$ cat src/rtl/axil_pkg.sv
// axil_pkg: AXI4-Lite response codes and write-side FSM states
// shared by the read and write adapters.
package axil_pkg;

  localparam logic [1:0] RESP_OKAY   = 2'b00;
  localparam logic [1:0] RESP_SLVERR = 2'b10;

  typedef enum logic [2:0] {
    IDLE   = 3'd0,
    ISSUE  = 3'd1,
    WAIT_B = 3'd2,
    RESP   = 3'd3,
    DRAIN  = 3'd4
  } wr_state_t;

endpackage

$ cat src/rtl/axil_wdog.sv
// axil_wdog: cycle counter, cleared by clr, advanced by en.
// expire is high while en is set and the count sits at LIMIT-1.
module axil_wdog #(
  parameter int LIMIT = 1024
) (
  input  logic clk,
  input  logic rst_n,
  input  logic clr,
  input  logic en,
  output logic expire
);

  localparam int CW = (LIMIT > 1) ? $clog2(LIMIT) : 1;

  logic [CW-1:0] cnt;

  always_ff @(posedge clk or negedge rst_n) begin
    if (!rst_n) begin
      cnt <= '0;
    end else if (clr) begin
      cnt <= '0;
    end else if (en) begin
      cnt <= cnt + 1'b1;
    end
  end

  assign expire = en && (cnt == CW'(LIMIT - 1));

endmodule

$ cat src/rtl/axil_write_adapter.sv
// axil_write_adapter: replays one upstream AXI-Lite write (s_axi_*)
// on the fabric port (m_axi_*), returns BRESP, SLVERR on watchdog.
// Ports: clk, rst_n (async, active low); s_axi_aw*/w*/b* slave side;
// m_axi_aw*/w*/b* master side; timeout_o pulses when watchdog fires.
module axil_write_adapter
  import axil_pkg::*;
#(
  parameter int ADDR_W      = 32,
  parameter int DATA_W      = 32,
  parameter int TIMEOUT_CYC = 1024
) (
  input  logic                clk,
  input  logic                rst_n,
  input  logic [ADDR_W-1:0]   s_axi_awaddr,
  input  logic [2:0]          s_axi_awprot,
  input  logic                s_axi_awvalid,
  output logic                s_axi_awready,
  input  logic [DATA_W-1:0]   s_axi_wdata,
  input  logic [DATA_W/8-1:0] s_axi_wstrb,
  input  logic                s_axi_wvalid,
  output logic                s_axi_wready,
  output logic [1:0]          s_axi_bresp,
  output logic                s_axi_bvalid,
  input  logic                s_axi_bready,
  output logic [ADDR_W-1:0]   m_axi_awaddr,
  output logic [2:0]          m_axi_awprot,
  output logic                m_axi_awvalid,
  input  logic                m_axi_awready,
  output logic [DATA_W-1:0]   m_axi_wdata,
  output logic [DATA_W/8-1:0] m_axi_wstrb,
  output logic                m_axi_wvalid,
  input  logic                m_axi_wready,
  input  logic [1:0]          m_axi_bresp,
  input  logic                m_axi_bvalid,
  output logic                m_axi_bready,
  output logic                timeout_o
);

  wr_state_t state;
  logic      aw_got;
  logic      w_got;
  logic      drain_pend;

  logic aw_hs;
  logic w_hs;
  logic aw_done;
  logic w_done;
  logic maw_ok;
  logic mw_ok;
  logic mb_hs;
  logic wd_clr;
  logic wd_en;
  logic wd_expire;
  logic fire;
  logic unused_prot;

  assign unused_prot = ^s_axi_awprot;
  assign m_axi_awprot = 3'b000;

  assign aw_hs   = s_axi_awvalid && s_axi_awready;
  assign w_hs    = s_axi_wvalid && s_axi_wready;
  assign aw_done = aw_got || aw_hs;
  assign w_done  = w_got || w_hs;

  // An M channel counts as done once its valid is low or
  // its handshake completes on this edge.
  assign maw_ok = !m_axi_awvalid || m_axi_awready;
  assign mw_ok  = !m_axi_wvalid || m_axi_wready;
  assign mb_hs  = m_axi_bvalid && m_axi_bready;

  assign wd_clr = (state == IDLE) && aw_done && w_done;
  assign wd_en  = (state == ISSUE) || (state == WAIT_B);

  generate
    if (TIMEOUT_CYC > 0) begin : g_wdog
      axil_wdog #(
        .LIMIT (TIMEOUT_CYC)
      ) u_wdog (
        .clk    (clk),
        .rst_n  (rst_n),
        .clr    (wd_clr),
        .en     (wd_en),
        .expire (wd_expire)
      );
    end else begin : g_no_wdog
      assign wd_expire = 1'b0;
    end
  endgenerate

  // A real response arriving on the expiry cycle wins.
  assign fire      = wd_expire && !mb_hs;
  assign timeout_o = fire;

  always_ff @(posedge clk or negedge rst_n) begin
    if (!rst_n) begin
      state         <= IDLE;
      aw_got        <= 1'b0;
      w_got         <= 1'b0;
      drain_pend    <= 1'b0;
      s_axi_awready <= 1'b0;
      s_axi_wready  <= 1'b0;
      s_axi_bresp   <= RESP_OKAY;
      s_axi_bvalid  <= 1'b0;
      m_axi_awaddr  <= '0;
      m_axi_awvalid <= 1'b0;
      m_axi_wdata   <= '0;
      m_axi_wstrb   <= '0;
      m_axi_wvalid  <= 1'b0;
      m_axi_bready  <= 1'b0;
    end else begin
      s_axi_awready <= 1'b0;
      s_axi_wready  <= 1'b0;
      if (m_axi_awvalid && m_axi_awready) begin
        m_axi_awvalid <= 1'b0;
      end
      if (m_axi_wvalid && m_axi_wready) begin
        m_axi_wvalid <= 1'b0;
      end
      unique case (state)
        IDLE: begin
          if (aw_hs) begin
            m_axi_awaddr <= s_axi_awaddr;
            aw_got       <= 1'b1;
          end
          if (w_hs) begin
            m_axi_wdata <= s_axi_wdata;
            m_axi_wstrb <= s_axi_wstrb;
            w_got       <= 1'b1;
          end
          if (aw_done && w_done) begin
            aw_got        <= 1'b0;
            w_got         <= 1'b0;
            m_axi_awvalid <= 1'b1;
            m_axi_wvalid  <= 1'b1;
            state         <= ISSUE;
          end else begin
            s_axi_awready <= s_axi_awvalid && !aw_done
                             && !s_axi_awready;
            s_axi_wready  <= s_axi_wvalid && !w_done
                             && !s_axi_wready;
          end
        end
        ISSUE: begin
          if (fire) begin
            s_axi_bresp  <= RESP_SLVERR;
            s_axi_bvalid <= 1'b1;
            drain_pend   <= 1'b1;
            state        <= RESP;
          end else if (maw_ok && mw_ok) begin
            m_axi_bready <= 1'b1;
            state        <= WAIT_B;
          end
        end
        WAIT_B: begin
          if (mb_hs) begin
            s_axi_bresp  <= m_axi_bresp;
            s_axi_bvalid <= 1'b1;
            m_axi_bready <= 1'b0;
            state        <= RESP;
          end else if (fire) begin
            s_axi_bresp  <= RESP_SLVERR;
            s_axi_bvalid <= 1'b1;
            m_axi_bready <= 1'b0;
            drain_pend   <= 1'b1;
            state        <= RESP;
          end
        end
        RESP: begin
          if (s_axi_bready) begin
            s_axi_bvalid <= 1'b0;
            state        <= drain_pend ? DRAIN : IDLE;
          end
        end
        DRAIN: begin
          // Finish AW/W first, then take and drop the late B.
          if (mb_hs) begin
            m_axi_bready <= 1'b0;
            drain_pend   <= 1'b0;
            state        <= IDLE;
          end else if (maw_ok && mw_ok) begin
            m_axi_bready <= 1'b1;
          end
        end
        default: begin
          state <= IDLE;
        end
      endcase
    end
  end

endmodule

$ cat config.mk
export PLATFORM = ihp-sg13g2
export DESIGN_NAME = axil_write_adapter
export DESIGN_NICKNAME = d
export VERILOG_FILES = /design/src/rtl/axil_pkg.sv /design/src/rtl/axil_wdog.sv /design/src/rtl/axil_write_adapter.sv
export SDC_FILE = /design/constraint.sdc
export NUM_CORES = 1
export LEC_CHECK = 0
export ABC_AREA = 1
export BUFFER_PORTS_ARGS = -buffer_cell sg13g2_buf_2
export CELL_PAD_IN_SITES_DETAIL_PLACEMENT = 0
export CELL_PAD_IN_SITES_GLOBAL_PLACEMENT = 1
export CORE_MARGIN = 25
export CORE_UTILIZATION = 33
export CTS_CLUSTER_SIZE = 6
export DETAILED_ROUTE_END_ITERATION = 12
export PLACE_DENSITY_LB_ADDON = 0.15
export REMOVE_ABC_BUFFERS = 1
export SETUP_SLACK_MARGIN = 0.1
export SLEW_MARGIN = 30
export SYNTH_ARGS = -nofsm -noshare
export SYNTH_HDL_FRONTEND = slang
export SYNTH_HIERARCHICAL = 1
export SYNTH_SLANG_ARGS = --single-unit
export TNS_END_PERCENT = 10
$ cat constraint.sdc
create_clock -name clk -period 3.5 [get_ports clk]
set_clock_uncertainty 0.2 [all_clocks]
set_input_delay 0.35 -clock clk [delete_from_list [all_inputs] [get_ports clk]]
set_output_delay 0.35 -clock clk [all_outputs]
set_load 0.01 [all_outputs]
Word-level counts from Yosys, hierarchy flattened:

Cells that the tools add are included.

* bits in registers: 92
* logic and storage cells: 112

* $add $sub $neg: 1
* equal/unequal tests: 12
* multiplexer cells: 42
* reductions and logical operators: 42

Operators with widths (count)
* two-way mux 1 bit: 25
* two-way mux 3 bit: 8
* two-way mux 10 bit: 2
* logical AND 1 bit: 15
* case mux 3 bit (5 select lines): 1
* adder 10 x 1 -> 10 bit, second input constant: 1
* == test 10 bit, second input constant: 1
* AND reduction 2 bit: 5
* case mux 1 bit (3 select lines): 3
* != test 2 bit, second input constant: 4
* nonzero test 2 bit: 4
* logical NOT 1 bit: 7
* == test 3 x 2 -> 1 bit, second input constant: 2
* AND reduction 3 bit: 2
* nonzero test 3 bit: 2
* logical OR 1 bit: 5
* AND reduction 5 bit: 1
* two-way mux 2 bit: 2
* case mux 2 bit (2 select lines): 1
* == test 3 x 1 -> 1 bit, second input constant: 1
* == test 3 bit, second input constant: 1
* logical NOT 3 bit: 1
* != test 3 x 2 -> 1 bit, second input constant: 1
* != test 3 bit, second input constant: 1
* != test 2 x 1 -> 1 bit, second input constant: 1

Depth between registers and ports, before layout:

Gate-level depths: netlist of run 1.

* word-level depth: 7
* depth in mapped cells: 15
* gate-level depth less buffers: 15

Cells and area by module:

Netlist of run 1, hierarchy kept.

By module, submodules not included
* axil_write_adapter: instances 1, cells an instance 252, area an instance 6337.7 sq um, seq. area each 4017.1 sq um
* axil_wdog: instances 1, cells an instance 55, area an instance 858.2 sq um, seq. area each 489.9 sq um

Least setup slack after synthesis of run 1:

No wires, ideal clock.

* path type: register to register
* start point: register state[2]
* end point: register m_axi_bready
* setup time: 122 ps
* arrival: 1349 ps
* data required time: 3178 ps
* slack: 1830 ps
* cell stages (with the launch flop): 15
* period minus slack after synthesis: 1670 ps
* cells stage by stage: dfrbpq_1 nor2_2 nand2_2 nand2_2 nand3_1 nor3_2 nand3_1 inv_1 nand2_1 inv_1 nand2_1 o21ai_1 nor2_1 nand2_1 nand2_1

* longest elaborated chain between the ends: 6

RTL lines
* start, declared: line axil_write_adapter.sv:39 `wr_state_t state;`
* start signal, assigned: line axil_write_adapter.sv:171 `state <= drain_pend ? DRAIN : IDLE;`
* == test 3 x 1 -> 1 bit / == test 3 x 2 -> 1 bit (equally long branches): line axil_write_adapter.sv:72 `assign wd_en = (state == ISSUE) || (state == WAIT_B);`
* logical OR 1 bit *: line axil_write_adapter.sv:72
* net wd_en: line axil_write_adapter.sv:52 `logic wd_en;`
* logical AND 1 bit *: line axil_wdog.sv:27 `assign expire = en && (cnt == CW'(LIMIT - 1));`
* net wd_expire: line axil_write_adapter.sv:53 `logic wd_expire;`
* logical AND 1 bit *: line axil_write_adapter.sv:91 `assign fire = wd_expire && !mb_hs;`
* net timeout_o: line axil_write_adapter.sv:36 `output logic timeout_o`
* != test 3 bit (no source line) / != test 2 bit (equally long branches)
* AND reduction 3 bit (no source line) *
* end signal, assigned: line axil_write_adapter.sv:109 `m_axi_bready <= 1'b0;`
* end signal, assigned: line axil_write_adapter.sv:150 `m_axi_bready <= 1'b1;`
* end signal, assigned: line axil_write_adapter.sv:158 `m_axi_bready <= 1'b0;`
* end, declared: line axil_write_adapter.sv:35 `output logic m_axi_bready,`

Mark *: on every way through the listed nets, which the timed path passes. The rest lies on a longest branch.
A chain may end at the register's enable or synchronous reset.

Worst setup path after layout of run 1:

* start point: register state[1]
* end point: output timeout_o

* longest elaborated chain between the ends: 4

RTL lines (line)
* == test 3 x 1 -> 1 bit / == test 3 x 2 -> 1 bit (equally long branches): axil_write_adapter.sv:72
* logical OR 1 bit *: axil_write_adapter.sv:72
* net wd_en: axil_write_adapter.sv:52
* logical AND 1 bit *: axil_wdog.sv:27
* net wd_expire: axil_write_adapter.sv:53
* logical AND 1 bit *: axil_write_adapter.sv:91
* end, declared: axil_write_adapter.sv:36

Marked as above.

==> flow_summary.toml, run 1 <==
[route]
wirelength_um = 15300
drt-initial-drc-count = 113
drc = 0
vias_per_cell = 5.29
vias = 2681
detail-route-antenna-nets = 0
drt_pass1_iterations = 4
routedWlPerCell_um = 30.2

[sta]
drv_fanout = 1
clock.fmax_mhz = 441
maxSlewHeadroom_pct = 86.6
finalSetupViolCount = 0
setup_tns_ps = 0
rsz0062_at_grt = "false"
tightest_slew_ps = 337
fin_crit_sh_pct = 64.8
finalHoldViolations = 0
fin_crit_ps = 2270
drv_slew = 0
whs_ps = 22.0

[cells_and_area]
final_nets = 586
fin_cells = 507
layout.area.seq_mm2 = 0.00451
nFillCells = 1234
final_util_pct = 44.4
mostFrequentLayoutCell = "buf_2"
multi_input_area_mm2 = 0.00214
drive_gt1_share_pct = 38.3
n_antenna_cell = 0
area_delta_synth_final_pct = 30.3
final_cell_mix = "154 x buf_2, 92 x dfrbpq_1, 61 x mux2_1"

[power]
power.switching_mw = 0.338
powerDensity_mw_per_mm2 = 263
power_frac_comb_pct = 2.1
swShare_pct = 13.7
p_int_mw = 2.13
ir_worst_vdd_mv = 3.14
power.leakage_nw = 802
power_frac_clock_pct = 40.6
pwr-share-seq_pct = 57.3
finalPower_mw = 2.47

[grt]
grt_pass1_vias = 2950
grt_pass1_wl_um = 22000
grt_max_degree = 17
grt.total_usage_pct = 5.22
antenna_found_initial = 0
gr-total-overflow = 0

[yosys]
synth_top_cell_by_area = "dfrbpq_1"
syn-cell-area_mm2 = 0.00720
synth.top_cell.area_share_pct = 62.6
ys_warn_count = 4
synth-seq-cells = 92
yosysSeqAreaShare_pct = 62.6
postSynthAreaPerCell_um2 = 23.4
netlist_top_cells_area = "dfrbpq_1 63%, mux2_1 15%, buf_16 3.8%"
syn_inst = 307
synth.lib_cells_used.distinct = 23

[clocking]
cts-root-buf = "buf_8"
cts_sinks = 92
cts_buffers = 17
cts.reportedPaths.clkPinSlew_ps = 30
hold_buffers = 1
cts_resized = 0
clk_latency_ps = 300
cts_setup_buffers = 0
htreeDepth = 4
cts_tree = "done"
cts.path.max_buffers = 2

[critical_path]
path_buf_inv = 4
cp_cell_sequence = "inv_1 > nor2_2 > nand2_2 > nand2_2 > nand3_1 > nor3_2 > nand3_1 > inv_1 > nand2_1 > inv_1 > buf_2"
reg2reg_from = "state[1]"
arrival_ps = 1720
critical_path.slowest_cell = "dfrbpq_1"
worstSetupStartpoint = "state[1]"
end_kind = "output pin"
slowest_delay_ps = 230
crit_fanout = 8
path_delay_family = "simple AND/OR/NAND/NOR gates"
required_ps = 2950
cp-start-kind = "flop"
crit_top_cell = "inv_1"
crit_type = "reg2out"

[run]
cap_violations = 0

[placed_design]
dp_cells = 476
gp_congestion = 0.579
numPortBuffers = 154
dp_hpwl_um = 12400

[die]
die-height_um = 198
die_area_mm2 = 0.0391
die_x_um = 198
initial_core_util_pct = 34.1
ios = 161
row_count = 38
tapcell.inserted = 0
core_area_mm2 = 0.0211

[run_status]
violations = "max-fanout violations"
status = "finished, violations left"

[min_path]
hold_path_class = "in2reg"
hp-start = "s_axi_awvalid"
==> power groups by stage <==
stage                     Clock [mW]  Sequential [mW]  Combinational, mW
after floorplan                    0             1.43            0.00129
after global placement             0             1.43             0.0455
after detailed placement           0             1.43             0.0462
after CTS                       1.03             1.41             0.0472
after global routing            1.07             1.41             0.0575
final                           1.00             1.41             0.0526
==> final cells by class <==
class	count	share of cell area (%)
tie cells	3	0.232
inverters	30	2.05
flip-flops and latches	92	48.1
clock buffers	17	7.99
clock inverters	4	0.232
multi-input cells	172	22.8
repair buffers	189	18.6
==> path summary, 6_finish.rpt <==
check                                      to  slack [ps]  cells past startpoint
worst min register to register         aw_got         100                      2
worst max register to register   m_axi_bready        1550                     15
min in group asynchronous        s_axi_wready         220                      2
max in group asynchronous        m_axi_bready        2270                      4
worst min-delay path            s_axi_awready          20                      3
worst max-delay path                timeout_o        1230                     11
==> logic make-up (layout without fill, tap and decap cells) <==
logic type / count (synthesis) / after routing / synth area share, %
AOI/OAI and AO/OA: 12 / 12 / 1.51
and+or+nand+nor: 92 / 92 / 10.9
muxes: 68 / 68 / 17.3
other: 1 / 3 / 0.101
buffers and inverters: 42 / 240 / 7.51
DFF: 92 / 92 / 62.6
==> layer usage <==
metal | vias to the layer above | global-route usage (%) | wire (µm)
Metal1 | 1478 | - | -
Metal2 | 1191 | 11.5 | 7420
Metal3 | 12 | 9.52 | 7810
Metal4 | 0 | 0 | 75
Metal5 | - | 0 | 0
==> cell usage after synthesis <==
library cell	instances
a21oi_1	5
buf_1	4
buf_16	6
buf_8	2
dfrbpq_1	92
inv_1	26
inv_2	2
inv_8	2
mux2_1	61
mux2_2	7
nand2_1	33
nand2_2	5
nand2b_1	3
nand2b_2	3
nand3_1	8
nor2_1	19
nor2_2	2
nor2b_1	3
nor3_1	13
nor3_2	2
nor4_1	1
o21ai_1	7
tielo	1
==> tightest hold or removal path: stages <==
cell and delay (ps):
buf_2 60, inv_1 30, nor3_1 30
==> flip-flops by register name, summed over array words and instances (netlist names) <==
name / cells
drain_pend: 1
g_wdog.u_wdog/cnt: 10
s_axi_bvalid: 1
s_axi_bresp: 2
w_got: 1
m_axi_bready: 1
s_axi_wready: 1
s_axi_awready: 1
m_axi_awaddr: 32
state: 3
aw_got: 1
m_axi_wstrb: 4
m_axi_wvalid: 1
m_axi_wdata: 32
m_axi_awvalid: 1
==> metrics by stage <==
step	cell area (µm²)	setup WS [ps]
2_1_floorplan	6860	1830
3_3_place_gp	8440	1520
3_5_place_dp	8440	1520
4_1_cts	9230	1210
5_1_grt	9380	1020
6_report	9380	1230
Power figures use the tool's default switching activity.
==> inputs of run 2 (changes only) <==
clock period = 2.3 ns   (was 3.5 ns; I/O delays follow)
==> run 2 against run 1 <==
  * The run still ends with max-fanout violations unresolved
  * Sequential share of layout area fell by 5.2 points
  * Cell area rose by 12%
  * Sequential power rose by 52%
  * Combinational power rose to 2.9 times the previous value
  * Non-clock buffer count rose by 74
  * Sequential cell count did not move
  * Worst setup slack got worse by 970 ps
  * Die area did not move
  * Wire length rose by 7.9%
  * Global-route usage rose by 0.45 points
  * First-iteration DRC count fell by 51%
  * Critical path depth did not move
  * Critical path type unchanged
  * Largest cell class unchanged
==> flow_summary.toml, run 2 (same netlist as run 1, synthesis figures left out) <==
[cells_and_area]
drive_gt1_share_pct = 33.4
final_nets = 660
area_delta_synth_final_pct = 45.9
final_cell_mix = "154 x buf_2, 92 x dfrbpq_1, 75 x dlygate4sd3_1"
n_antenna_cell = 0
reg_top3 = "m_axi_awaddr: 32 flops, m_axi_wdata: 32 flops, g_wdog.u_wdog/cnt: 10 flops"
mostFrequentLayoutCell = "buf_2"
nFillCells = 1178

[power]
power_frac_comb_pct = 3.9
ir_worst_vdd_mv = 4.36
swShare_pct = 13.9
power_frac_clock_pct = 40.0
power.leakage_nw = 752
p_int_mw = 3.30
power.switching_mw = 0.533
pwr-share-seq_pct = 56.1
powerDensity_mw_per_mm2 = 365

[sta]
finalHoldViolations = 0
maxSlewHeadroom_pct = 86.6
drv_slew = 0
tightest_slew_ps = 335
fin_crit_ps = 2030
drv_fanout = 1
rsz0062_at_grt = "false"
setup_tns_ps = 0
fin_crit_sh_pct = 88.5
finalSetupViolCount = 0
fin_ws_ps = 266
clock.fmax_mhz = 492

[critical_path]
required_ps = 1870
cp-start-kind = "flop"
path_buf_inv = 4
reg2reg_from = "state[1]"
path_delay_family = "simple AND/OR/NAND/NOR gates"
cp_cell_sequence = "inv_1 > nor2_2 > nand2_2 > nand2_2 > nand3_1 > nor3_2 > nand3_1 > inv_1 > nand2_1 > inv_1 > buf_2"
critical_path.slowest_cell = "dfrbpq_1"
crit_type = "reg2out"
crit_fanout = 6
arrival_ps = 1600
worstSetupStartpoint = "state[1]"
crit_top_cell = "inv_1"
slowest_delay_ps = 220
end_kind = "output pin"

[grt]
grt_pass1_vias = 3383
grt_max_degree = 17
antenna_found_initial = 0
gr-total-overflow = 0
grt.total_usage_pct = 5.67
grt_pass1_wl_um = 24100

[die]
core_area_mm2 = 0.0211
die_area_mm2 = 0.0391
ios = 161
die_x_um = 198
initial_core_util_pct = 34.1
tapcell.inserted = 0
die-height_um = 198
row_count = 38

[route]
vias = 2986
drt_pass1_iterations = 3
detail-route-antenna-nets = 0
vias_per_cell = 5.14
wl_metal2_um = 8420
drc = 0
routedWlPerCell_um = 28.4
wirelength_um = 16500
wl_metal3_um = 8070
drt-initial-drc-count = 55
metal4_length_um = 18

[placed_design]
dp_hpwl_um = 12700
pre_cts_ws_ps = 336
numPortBuffers = 154
gp_congestion = 0.585

[clocking]
cts_resized = 0
cts-root-buf = "buf_8"
cts_buffers = 17
clk_latency_ps = 310
cts_tree = "done"
htreeDepth = 4
cts.reportedPaths.clkPinSlew_ps = 30
cts_sinks = 92
cts.path.max_buffers = 2

[min_path]
hp-start = "s_axi_bready"
hold_path_class = "in2reg"

[run_status]
violations = "max-fanout violations"
status = "finished, violations left"

[run]
cap_violations = 0
## run 2: changes by cell type in the layout (fill, tap and decap cells not counted), sizes merged
cell and change:
buf +9, dlygate4sd3 +65
## run 2: per-stage QoR
step / hold slack (ps) / cell area [µm²] / power, mW / utilization, % / cells
floorplan: 74.4 / 6860 / 2.17 / - / 297
global placement: 88.3 / 8460 / 2.24 / 40.1 / 478
detailed placement: 91.0 / 8460 / 2.24 / 40.1 / 478
CTS: 61.3 / 10500 / 3.87 / 49.5 / 574
global route: 109 / 10500 / 3.94 / 49.8 / 581
finish: 72.1 / 10500 / 3.83 / 49.8 / 581
## run 2: repair_timing
item | 4_1_cts | 5_1_grt
hold endpoints to repair | 76 | 0
setup endpoints to repair | 0 | 3
hold buffers | 75 | 0
setup buffers | 0 | 7
## run 2: layout make-up
type | count | area (µm²) | share of cell area, %
clock buffer | 17 | 749 | 7.14
clock inverter | 4 | 21.8 | 0.207
inverter | 30 | 192 | 1.83
multi-input combinational | 172 | 2140 | 20.4
sequential | 92 | 4510 | 42.9
tie | 3 | 21.8 | 0.207
timing repair buffer | 263 | 2870 | 27.3
## run 2: layer usage
layer	GRT usage (%)	vias to the layer above	share of wire, %
Metal3	9.87	8	49
Metal2	13.1	1345	51
Metal4	0	0	0.11
Metal5	0	-	0
Metal1	-	1633	-
## run 2: final timing paths
check | to | slack [ps] | cells after the start
setup / recovery | timeout_o | 270 | 11
hold / removal | state[1] | 70 | 6
setup reg to reg | state[0] | 470 | 15
hold reg to reg | w_got | 100 | 2
max in group asynchronous | m_axi_awaddr[3] | 990 | 5
min in group asynchronous | m_axi_awaddr[25] | 310 | 2
## run 2: power by group through the flow
stage | Combinational (mW) | Clock [mW] | Sequential [mW]
2_1_floorplan | 0.00195 | 0 | 2.17
3_3_place_gp | 0.0698 | 0 | 2.17
3_5_place_dp | 0.0709 | 0 | 2.17
4_1_cts | 0.151 | 1.57 | 2.15
5_1_grt | 0.161 | 1.63 | 2.15
6_report | 0.150 | 1.53 | 2.15
## run 2: worst register-to-register path, stage delays in order (launching register included)
cell and delay (ps):
dfrbpq_1 220, inv_1 80, nor2_2 80, nand2_2 70, nand2_2 70, nand3_1 140
nor3_2 170, nand3_1 120, inv_1 70, nand2_1 100, nand2_1 60, nor2b_1 40
nor2_1 130, nand2_1 80, nand2_1 40, nand2_1 40
==> inputs of run 3 (changes only) <==
CELL_PAD_IN_SITES_GLOBAL_PLACEMENT = 2   (was 1)
PLACE_DENSITY = 0.88   (was unset)
PLACE_DENSITY_LB_ADDON = unset   (was 0.15)
SKIP_CTS_REPAIR_TIMING = 1   (was unset)
==> run 3 against run 2 <==
  * The flow still finishes with violations (max-fanout violations)
  * Worst setup slack improved by 26 ps
  * Clock power is essentially flat
  * Hold slack improved by 12 ps
  * Core utilization shrank 0.095 points
  * Sequential share of layout area up 0.099 points
  * Die area unchanged
  * Total power is 0.38% lower
  * Via count rose by 0.74%
  * Fmax up 1.3%
  * Critical path depth shrank 1
==> flow_summary.toml, run 3 (same netlist as run 1, synthesis figures left out) <==
[power]
powerDensity_mw_per_mm2 = 364
power_frac_clock_pct = 39.7
power_frac_comb_pct = 4.0
ir_worst_vdd_mv = 3.86
finalPower_mw = 3.82
swShare_pct = 13.6
p_int_mw = 3.30
power.leakage_nw = 763
power.switching_mw = 0.519
pwr-share-seq_pct = 56.3

[route]
wl_metal2_um = 9060
routedWlPerCell_um = 29.3
wirelength_um = 16900
wl_metal3_um = 7600
metal4_length_um = 228
drt_pass1_iterations = 4
drc = 0
drt-initial-drc-count = 107
vias_per_cell = 5.21
detail-route-antenna-nets = 0
vias = 3008

[die]
tapcell.inserted = 0
die_x_um = 198
die-height_um = 198
row_count = 38
ios = 161
die_area_mm2 = 0.0391
initial_core_util_pct = 34.1
core_area_mm2 = 0.0211

[critical_path]
crit_type = "reg2out"
arrival_ps = 1580
required_ps = 1870
cp-start-kind = "flop"
end_kind = "output pin"
crit_fanout = 6

[grt]
grtUsagemetal4_pct = 0
top_usage_layer = "Metal2"
globalRoutemetal3Util_pct = 9.18
antenna_found_initial = 0
grt_pass1_vias = 3023
grt.total_usage_pct = 5.34
grt_pass1_wl_um = 22600
grt_max_degree = 17
gr-total-overflow = 0
use_metal2_pct = 12.5

[clocking]
cts.path.max_buffers = 2
cts.reportedPaths.clkPinSlew_ps = 30
clk_latency_ps = 290
cts-root-buf = "buf_8"
htreeDepth = 4
cts_buffers = 17
cts_tree = "done"
cts_sinks = 92

[placed_design]
dpl-instance-area_mm2 = 0.00844
gp_congestion = 0.560
dp_hpwl_um = 12900
numPortBuffers = 154

[sta]
fin_crit_ps = 2010
whs_ps = 84.5
setup_tns_ps = 0
fin_crit_sh_pct = 87.3
clock.fmax_mhz = 498
rsz0062_at_grt = "false"
tightest_slew_ps = 248
maxSlewHeadroom_pct = 90.1
drv_fanout = 1
drv_slew = 0
finalSetupViolCount = 0
finalHoldViolations = 0

[cells_and_area]
n_antenna_cell = 0
reg_top3 = "m_axi_awaddr: 32 flops, m_axi_wdata: 32 flops, g_wdog.u_wdog/cnt: 10 flops"
drive_gt1_share_pct = 34.3
area_delta_synth_final_pct = 45.7
final_nets = 656
mostFrequentLayoutCell = "buf_2"
final_cell_mix = "155 x buf_2, 91 x dfrbpq_1, 75 x dlygate4sd3_1"
fin_area_mm2 = 0.0105

[run]
cap_violations = 0

[run_status]
status = "finished, violations left"
violations = "max-fanout violations"

[min_path]
hold_path_class = "in2reg"
run 3: changes by cell type in the layout (fill, tap and decap cells not counted), sizes merged:
cell  before  now
buf      205  201
run 3: power by group through the flow:
stage	sequential, mW	clock, mW	combinational (mW)
after floorplan	2.17	0	0.00195
after global placement	2.17	0	0.0686
after detailed placement	2.17	0	0.0708
after CTS	2.15	1.55	0.0713
after global routing	2.15	1.61	0.161
final	2.15	1.52	0.152
run 3: metal layers:
layer | up-vias | share of wire [%]
Metal1 | 1619 | -
Metal2 | 1370 | 54
Metal3 | 19 | 45
Metal4 | 0 | 1.3
Metal5 | - | 0
run 3: worst paths after layout:
kind	startpoint	to	slack, ps	cells past startpoint
min in group asynchronous	rst_n	m_axi_wstrb[2]	330	2
worst min register to register	aw_got	aw_got	100	2
worst max register to register	state[2]	state[2]	470	12
worst min-delay path	s_axi_bready	state[1]	80	6
max in group asynchronous	rst_n	m_axi_wdata[15]	1050	4
worst max-delay path	state[2]	timeout_o	290	10
run 3: cell type report:
cell class / instances / area (µm²)
repair buffers: 259 / 2840
flip-flops and latches: 92 / 4510
inverters: 30 / 194
fillers: 1142 / 10600
multi-input cells: 172 / 2140
clock buffers: 17 / 749
tie cells: 3 / 21.8
clock inverters: 4 / 21.8
run 3: metrics by stage:
stage	setup WS, ps	cells	util [%]
after floorplan	630	297	-
after global placement	398	475	40.0
after global routing	122	577	49.7
final	292	577	49.7
after detailed placement	347	475	40.0
after CTS	108	496	43.6
run 3: critical path, cell delays in order (launching register included):
cell and delay (ps):
dfrbpq_1 270, nor2_2 110, nand2_2 70, nand2_2 60, nand3_1 150, nor3_2 170, nand3_1 130, inv_1 80
nand2_2 80, inv_1 70, buf_2 90
